[config.mk]
export PLATFORM = ihp-sg13g2
export DESIGN_NAME = uart_7n_tx
export DESIGN_NICKNAME = d
export VERILOG_FILES = /design/src/rtl/uart_pkg.sv /design/src/rtl/uart_baud_gen.sv /design/src/rtl/uart_7n_tx.sv
export SDC_FILE = /design/constraint.sdc
export NUM_CORES = 1
export LEC_CHECK = 0
export BUFFER_PORTS_ARGS = -buffer_cell sg13g2_buf_4
export CAP_MARGIN = 20
export CORE_MARGIN = 35
export CORE_UTILIZATION = 55
export DETAILED_ROUTE_END_ITERATION = 10
export PLACE_DENSITY = 0.86
export SYNTH_ARGS = -nofsm -noshare
export SYNTH_HDL_FRONTEND = slang
export SYNTH_HIERARCHICAL = 1
export SYNTH_SLANG_ARGS = --single-unit
[constraint.sdc]
create_clock -name clk_i -period 3.7 [get_ports clk_i]
set_input_delay 0 -clock clk_i [delete_from_list [all_inputs] [get_ports clk_i]]
set_output_delay 0 -clock clk_i [all_outputs]
set_load 0.005 [all_outputs]
[src/rtl/uart_pkg.sv]
// rtl/uart_pkg.sv - shared UART types and constants for the 7N link TX/RX
package uart_pkg;

  localparam int UART_DATA_BITS = 7;

  typedef enum logic [1:0] {IDLE, START, DATA, STOP} uart_tx_state_t;

  typedef logic [UART_DATA_BITS-1:0] uart_word_t;

endpackage

[src/rtl/uart_baud_gen.sv]
// rtl/uart_baud_gen.sv - bit-period counter with a one-cycle tick at terminal count
module uart_baud_gen #(
  parameter int p_clks_per_bit = 868
) (
  input  logic clk_i,
  input  logic rst_n_i,
  input  logic clear_i,
  output logic tick_o
);

  localparam int            CW = $clog2(p_clks_per_bit);
  localparam logic [CW-1:0] TC = CW'(p_clks_per_bit - 1);

  logic [CW-1:0] cnt_q;
  logic [CW-1:0] cnt_d;

  always_comb begin
    cnt_d = cnt_q + 1'b1;
    if (clear_i || (cnt_q == TC)) begin
      cnt_d = '0;
    end
  end

  always_ff @(posedge clk_i or negedge rst_n_i) begin
    if (!rst_n_i) begin
      cnt_q <= '0;
    end else begin
      cnt_q <= cnt_d;
    end
  end

  assign tick_o = (cnt_q == TC);

endmodule

[src/rtl/uart_7n_tx.sv]
// rtl/uart_7n_tx.sv - 7N UART transmitter draining a first-word-fall-through FIFO
module uart_7n_tx
  import uart_pkg::*;
#(
  parameter int p_word_size    = 8,
  parameter int p_clks_per_bit = 868,
  parameter int p_stop_bits    = 1
) (
  input  logic                   clk_i,
  input  logic                   rst_n_i,
  input  logic [p_word_size-1:0] fifo_data_i,
  input  logic                   fifo_valid_i,
  output logic                   fifo_read_o,
  output logic                   tx_o,
  output logic                   busy_o,
  output logic                   frame_done_o
);

  localparam logic [2:0] LAST_BIT  = 3'(UART_DATA_BITS - 1);
  localparam logic       LAST_STOP = 1'(p_stop_bits - 1);

  uart_tx_state_t state_q;
  uart_word_t     shift_q;
  logic [2:0]     bit_idx_q;
  logic           stop_idx_q;
  logic           tx_q;
  logic           busy_q;

  logic tick;
  logic frame_end;
  logic pop;
  logic unused_fifo_hi;

  assign unused_fifo_hi = ^fifo_data_i;

  assign frame_end = (state_q == STOP) && tick && (stop_idx_q == LAST_STOP);
  // Gating with rst_n_i keeps the FIFO from being drained while held in reset.
  assign pop = rst_n_i && fifo_valid_i && ((state_q == IDLE) || frame_end);

  uart_baud_gen #(
    .p_clks_per_bit(p_clks_per_bit)
  ) u_baud (
    .clk_i  (clk_i),
    .rst_n_i(rst_n_i),
    .clear_i((state_q == IDLE) || pop),
    .tick_o (tick)
  );

  always_ff @(posedge clk_i or negedge rst_n_i) begin
    if (!rst_n_i) begin
      state_q    <= IDLE;
      shift_q    <= '0;
      bit_idx_q  <= '0;
      stop_idx_q <= 1'b0;
      tx_q       <= 1'b1;
      busy_q     <= 1'b0;
    end else if (pop) begin
      shift_q    <= fifo_data_i[UART_DATA_BITS-1:0];
      state_q    <= START;
      tx_q       <= 1'b0;
      busy_q     <= 1'b1;
    end else begin
      case (state_q)
        START: if (tick) begin
          state_q   <= DATA;
          bit_idx_q <= '0;
          tx_q      <= shift_q[0];
        end
        DATA: if (tick) begin
          shift_q <= shift_q >> 1;
          tx_q    <= shift_q[1];
          if (bit_idx_q == LAST_BIT) begin
            state_q    <= STOP;
            stop_idx_q <= 1'b0;
            tx_q       <= 1'b1;
          end else begin
            bit_idx_q <= bit_idx_q + 1'b1;
          end
        end
        STOP: if (tick) begin
          if (stop_idx_q == LAST_STOP) begin
            state_q <= IDLE;
            busy_q  <= 1'b0;
          end else begin
            stop_idx_q <= stop_idx_q + 1'b1;
          end
        end
        default: state_q <= IDLE;
      endcase
    end
  end

  assign fifo_read_o  = pop;
  assign tx_o         = tx_q;
  assign busy_o       = busy_q;
  assign frame_done_o = frame_end;

endmodule

==> flow_summary_export.csv, run 1 <==
group,metric,value,unit
pwr,leakagePower,0.09544,uW
sta,tns,0,ns
cts,htreeDepth,2,
floorplan,dieArea,18420,um2
cts,clock_latency,0.19,ns
critical_path,crit_type,"reg -> reg",
critical_path,critPathMaxFanout,8,
finish,fin_nets,174,
pwr,ir_drop,0.001761,V
synth,synthFlopType,"dfrbpq_1",
detailed_routing,first_pass_iters,4,
detailed_routing,wl_per_cell,24.67,um
synth,syn_inst,136,
grt,antenna_found_initial,0,
critical_path,crit_slowest_cell,"dfrbpq_1",
critical_path,end_kind,"flop",
grt,grt.total_usage,0.03076,
cts,root_buffer,"buf_2",
critical_path,crit_family,"simple AND/OR/NAND/NOR gates",
sta,fin_crit,1.648,ns
floorplan,die_y,135.7,um
synth,syn_area_per_cell,17.46,um2
finish,area_growth_syn_to_layout,11.69,%
run_status,outcome,"finished clean",
cts,clock_sinks,24,
detailed_routing,vias_per_cell,6.596,
pwr,power.density,226.8,nW/um2
floorplan,die_w,135.7,um
sta,fmax,606.8,MHz
sta,worstMarginPinSlew,0.3919,ns
floorplan,nWellTaps,0,
floorplan,start_util,0.6016,
critical_path,slowest_delay,0.26,ns
detailed_routing,drtAntennaViolNets,0,
cts,cts_tree,"built",
finish,fin_area,2653,um2
finish,fillCellCount,194,
grt,grt_first_pass_wirelength,6472,um
synth,synth-seq-cells,24,
synth,seq_area_frac_synth,0.4951,
finish,multi_input_area,1100,um2
placed_design,hpwl,3090,um
sta,period_share,0.4454,
cts,clk_pin_slew,0.07,ns
cts,cts_buffers,5,
critical_path,crit_chain,"nand4_1 -> nor4_2 -> nand3_1 -> a21oi_2 -> buf_1 -> mux2_1 -> mux2_1",
grt,grt_pass1_vias,1031,
hold_path,hold_class,"in -> reg",
job,maxCapViolations,0,
detailed_routing,wl_metal4,90,um
detailed_routing,metal3WireLength,1719,um
critical_path,crit_arrival,1.73,ns
sta,finalHoldViolCount,0,
synth,syn-cell-area,2375,um2
critical_path,cpMostUsedCell,"mux2_1",
synth,ys_warn_count,4,
sta,rsz0062_at_grt,"false",
critical_path,cp-start-kind,"flop",
sta,relSlewSlack,0.8437,
floorplan,ios,15,
detailed_routing,wirelength_metal2,2163,um
finish,drive_gt1_frac,0.1304,
cts,cts_buffer_depth,2,
detailed_routing,drt_iter0_drc,63,
detailed_routing,drc_errors,0,
floorplan,fp-row-count,16,
sta,slew_violations,0,
critical_path,cp_num_buf_inv,1,
floorplan,core,3948,um2
synth,syn-num-nets,147,
finish,diodes,0,
placed_design,port_buffers,13,
placed_design,placed_cell_area,2591,um2
critical_path,worstPathRequired,3.78,ns
cts,post-cts-setup-buffers,0,
finish,seq_area,1176,um2
placed_design,gp_congestion,0.4910,
detailed_routing,maxUsedRoutingLayer,"Metal4",
detailed_routing,wl,3972,um
synth,synth_cell_types,29,
grt,grt_max_degree,9,
detailed_routing,num_vias,1062,
sta,drv_fanout,0,
grt,overflow,0,
sta,finClkSkew,0.008041,ns
sta,setup-violations-final,0,
==> power by group <==
group | total (uW) | internal, uW | switching, uW
Combinational | 77.1 | 45.2 | 31.9
Clock | 79.4 | 27.2 | 52.2
Sequential | 445 | 409 | 35.9
==> metrics by stage <==
step,setup slack [ns],std cells,power [uW],util,hold WS (ns)
2_1_floorplan,2.154,136,498.3,-,0.09701
3_3_place_gp,2.117,155,522.0,0.6563,0.2127
3_5_place_dp,2.052,155,528.0,0.6563,0.2149
4_1_cts,2.045,160,603.6,0.6677,0.003585
5_1_grt,1.928,161,625.3,0.6719,0.01498
6_report,2.052,161,601.6,0.6719,0.01964
==> what timing repair did <==
action / CTS / global route
setup endpoints to repair: 0 / 0
hold buffers: 0 / 1
gates resized for setup: 0 / 0
hold endpoints to repair: 0 / 4
==> path summary, 6_finish.rpt <==
path / startpoint / slack, ns / endpoint / cells after the start
setup reg to reg: u_baud/cnt_q[0]$_DFF_PN0_ / 2.05 / shift_q[4]$_DFFE_PN0P_ / 7
hold reg to reg: tx_o$_DFFE_PN1P_ / 0.32 / tx_o$_DFFE_PN1P_ / 2
hold / removal: fifo_data_i[6] / 0.02 / shift_q[6]$_DFFE_PN0P_ / 3
setup / recovery: u_baud/cnt_q[0]$_DFF_PN0_ / 2.05 / shift_q[4]$_DFFE_PN0P_ / 7
max in group asynchronous: rst_n_i / 3.03 / tx_o$_DFFE_PN1P_ / 3
min in group asynchronous: rst_n_i / 0.38 / shift_q[6]$_DFFE_PN0P_ / 2
==> worst min-delay path, stage by stage <==
cell	delay (ns)
buf_4	0.06
and2_1	0.06
a21o_1	0.07
==> sequential cells by signal (all words and copies together) (netlist names) <==
register / cells
u_baud/cnt_q: 10
shift_q: 7
bit_idx_q: 3
state_q: 2
busy_o: 1
tx_o: 1
==> layout by cell type, fill, tap and decap left out, types with 5 or more instances in the layout <==
| cell type | netlist | layout |
|---|---|---|
| nand3_1 | 7 | 7 |
| buf_4 | 0 | 13 |
| mux2_1 | 12 | 12 |
| nand2_1 | 7 | 7 |
| nor3_1 | 5 | 5 |
| dfrbpq_1 | 24 | 24 |
| inv_1 | 10 | 10 |
| buf_1 | 3 | 10 |
| buf_2 | 0 | 5 |
| o21ai_1 | 12 | 12 |
| nor2_1 | 8 | 8 |
==> Yosys cell counts, drive strengths merged, types with 2 or more instances <==
library cell	count	area (um2)
nand2b	4	36.29
or2	3	27.22
buf	4	45.36
a21o	3	38.10
or3	2	25.40
xor2	2	29.03
nor2	8	58.06
nand2	8	61.69
xnor2	3	43.55
inv	10	54.43
mux2	12	217.7
nor4	3	43.55
dfrbpq	24	1176
a22oi	4	43.39
nor2b	2	18.14
nand3	7	63.50
and4	2	29.03
nand3b	3	38.10
o21ai	12	108.9
nor3	5	45.36
nand4	3	32.66
a21oi	5	50.80
and2	2	18.14
a221oi	4	58.06
==> cell families after synthesis <==
group                  share of synthesized area
buffers and inverters                    0.04202
flip-flops                                0.4951
AND/OR/NAND/NOR                           0.2147
XOR/XNOR                                 0.03056
multiplexers                             0.09168
AO/OA/AOI/OAI                             0.1260
==> final cells by class <==
type	instances	share of cell area
Sequential cell	24	0.4432
Timing Repair Buffer	24	0.1047
Clock buffer	5	0.01710
Inverter	10	0.02052
Multi-Input combinational cell	98	0.4145
==> metal layers <==
layer	up-vias	track usage
Metal1	559	-
Metal2	481	0.07942
Metal3	22	0.04706
Metal4	0	0
Metal5	-	0
Power figures use the tool's default switching activity.
==> run 2: changes to the inputs <==
- ABC_AREA: not set -> 1
- clock period: 3.7 -> 1.7 ns (I/O delays scaled with it)
==> run 2 against run 1 <==
Effect of this change:
- cell area decreased by 0.75%
- final cell count increased by 17%
- sequential power increased by 62%
- first-iteration DRC count decreased by 6.3%
- die area decreased by 0.67%
- area after synthesis decreased by 1.4%
- worst setup slack got worse by 1.8 ns
- register-to-register slack got worse by 1.8 ns
- synthesized cell count increased by 20%
- sequential share of layout area increased by 0.34 points
==> flow_summary_export.csv, run 2 <==
group,metric,value,unit
finish,largest-register,"u_baud/cnt_q",
critical_path,r2r_slack,0.28,ns
detailed_routing,wirelength_metal2,2000,um
detailed_routing,drtAntennaViolNets,0,
critical_path,crit_slowest_cell,"dfrbpq_1",
placed_design,port_buffers,13,
detailed_routing,drc_errors,0,
finish,fillCellCount,199,
job,maxCapViolations,0,
finish,diodes,0,
hold_path,min_to,"shift_q[1]$_DFFE_PN0P_",
detailed_routing,first_pass_iters,4,
detailed_routing,vias_per_cell,5.661,
sta,fin_crit,1.482,ns
hold_path,whs_path_depth,5,
critical_path,crit_type,"reg -> out",
sta,setup-violations-final,0,
pwr,total_power,916.9,uW
cts,cts_buffer_depth,2,
cts,clk_pin_slew,0.06,ns
critical_path,crit_chain,"nand2_2 -> inv_1 -> nand3_1 -> nor2_1 -> nand2_2 -> nand2_2 -> nand3_1 -> buf_2 -> buf_2 -> inv_1 -> buf_4",
pwr,ir_drop,0.002346,V
critical_path,critPathMaxFanout,8,
detailed_routing,maxUsedRoutingLayer,"Metal4",
synth,synthMostInstantiatedCell,"inv_1",
critical_path,cpMostUsedCell,"nand2_2",
floorplan,die_y,135.3,um
pwr,leakagePower,0.09504,uW
grt,antenna_found_initial,0,
synth,synth_area_leader_cell,"dfrbpq_1",
sta,finClkSkew,0.009878,ns
synth,seq_area_frac_synth,0.5019,
floorplan,fp-row-count,16,
placed_design,dp_cells,182,
cts,cts_tree,"built",
detailed_routing,wl_per_cell,20.06,um
sta,period_share,0.8716,
critical_path,timing.rr.end,"shift_q[3]$_DFFE_PN0P_",
floorplan,nWellTaps,0,
placed_design,placed_cell_area,2551,um2
finish,top_regs,"u_baud/cnt_q: 10 flops, shift_q: 7 flops, bit_idx_q: 3 flops",
grt,grt_pass1_vias,1064,
sta,fmax,674.9,MHz
synth,ys_top_cells_by_count,"29 x inv_1, 24 x dfrbpq_1, 23 x nand2_1",
synth,syn-cell-area,2342,um2
floorplan,start_util,0.5977,
floorplan,die_w,135.3,um
cts,clock_latency,0.21,ns
cts,cts_buffers,5,
finish,final_common_cell,"inv_1",
synth,synth_top_area_share,0.5019,
critical_path,slowest_delay,0.22,ns
finish,fin_nets,202,
finish,fin_area,2633,um2
synth,ys_warn_count,4,
floorplan,core,3919,um2
critical_path,ff2ff_path_depth,12,
hold_path,hold_class,"in -> reg",
floorplan,ios,15,
sta,worstMarginPinSlew,0.2153,ns
finish,drive_gt1_frac,0.1905,
detailed_routing,metal3WireLength,1718,um
synth,synthTopCellsByArea,"dfrbpq_1 50%, nand2_1 7.1%, nand3_1 7.0%",
placed_design,gp_congestion,0.4864,
finish,area_growth_syn_to_layout,12.39,%
critical_path,cp-start-kind,"flop",
finish,stdcell_count,189,
pwr,power.density,348.3,nW/um2
synth,synthFlopType,"dfrbpq_1",
critical_path,worstPathRequired,1.70,ns
synth,syn-num-nets,174,
synth,synth_cell_types,22,
finish,final_cell_mix,"29 x inv_1, 24 x dfrbpq_1, 23 x nand2_1, 20 x nor2_1, 18 x nand3_1",
sta,finalHoldViolCount,0,
synth,syn_inst,163,
sta,slew_violations,0,
critical_path,timing.rr.start,"u_baud/cnt_q[0]$_DFF_PN0_",
grt,overflow,0,
run_status,outcome,"finished clean",
sta,drv_fanout,0,
placed_design,hpwl,3069,um
detailed_routing,wl,3792,um
sta,tns,0,ns
critical_path,crit_arrival,1.48,ns
sta,rsz0062_at_grt,"false",
critical_path,crit_family,"simple AND/OR/NAND/NOR gates",
floorplan,dieArea,18300,um2
detailed_routing,wl_metal4,73,um
synth,syn_area_per_cell,14.37,um2
grt,grt.total_usage,0.03143,
cts,htreeDepth,2,
grt,grt_max_degree,9,
critical_path,cp_num_buf_inv,5,
hold_path,holdCritStartpoint,"fifo_data_i[1]",
finish,largest_reg_flops,10,
synth,synth-seq-cells,24,
cts,clock_sinks,24,
cts,post-cts-setup-buffers,0,
detailed_routing,drt_iter0_drc,59,
critical_path,end_kind,"primary output",
cts,root_buffer,"buf_2",
grt,grt_first_pass_wirelength,6343,um
detailed_routing,num_vias,1070,
sta,relSlewSlack,0.9141,
run 2: final cells by class:
type,instances,area [um2],area share
Inverter,31,183.3,0.06961
Multi-Input combinational cell,106,945.3,0.3591
Sequential cell,24,1176,0.4466
Timing Repair Buffer,23,283.0,0.1075
Clock buffer,5,45.36,0.01723
run 2: worst reg2reg max path, stage by stage (launching register included):
cell,delay (ns)
dfrbpq_1,0.22
nand2_2,0.08
inv_1,0.07
nand3_1,0.09
nor2_1,0.10
nand2_2,0.08
nand2_2,0.09
nand3_1,0.12
buf_2,0.13
buf_2,0.11
nand2_2,0.07
nand3_1,0.09
nand2_1,0.05
run 2: how the worst max path moves through the flow:
stage | from | end | cells past startpoint
floorplan | u_baud/cnt_q[0]$_DFF_PN0_ | u_baud/cnt_q[7]$_DFF_PN0_ | 13
global route | u_baud/cnt_q[0]$_DFF_PN0_ | fifo_read_o | 11
finish | u_baud/cnt_q[0]$_DFF_PN0_ | fifo_read_o | 11
CTS | u_baud/cnt_q[0]$_DFF_PN0_ | fifo_read_o | 11
detailed placement | u_baud/cnt_q[0]$_DFF_PN0_ | shift_q[3]$_DFFE_PN0P_ | 12
global placement | u_baud/cnt_q[0]$_DFF_PN0_ | shift_q[5]$_DFFE_PN0P_ | 12
run 2: cell families (layout without fill, tap and decap cells):
family / Yosys count / count (layout) / synth area share
flops: 24 / 24 / 0.5019
buf+inv: 33 / 59 / 0.09450
simple gates: 92 / 92 / 0.3462
compound gates: 13 / 13 / 0.05111
xor+xnor: 1 / 1 / 0.006197
run 2: where the power goes:
| group | total (uW) | switching, uW | internal (uW) |
|---|---|---|---|
| Sequential | 721 | 0 | 721 |
| Combinational | 25.7 | 11.7 | 14.0 |
| Clock | 171 | 112 | 58.9 |
| Total | 917 | 123 | 793 |
run 2: metrics by stage:
stage	utilization	hold slack [ns]	worst slack [ns]
2_1_floorplan	-	0.09701	0.3176
3_3_place_gp	0.6509	0.1720	0.3005
3_5_place_dp	0.6509	0.1778	0.2442
4_1_cts	0.6708	0.08503	0.1511
5_1_grt	0.6718	0.09881	0.02794
6_report	0.6718	0.1028	0.2182
run 2: per-layer routing:
layer,track usage,vias up
Metal5,0,-
Metal2,0.07976,461
Metal4,0,0
Metal1,-,588
Metal3,0.04918,21
run 2: what timing repair did:
| item | 4_1_cts | 5_1_grt |
|---|---|---|
| hold buffers | 2 | 0 |
| endpoints found under the hold margin | 5 | 0 |
| resized for setup | 0 | 2 |
| setup endpoints to repair | 0 | 1 |
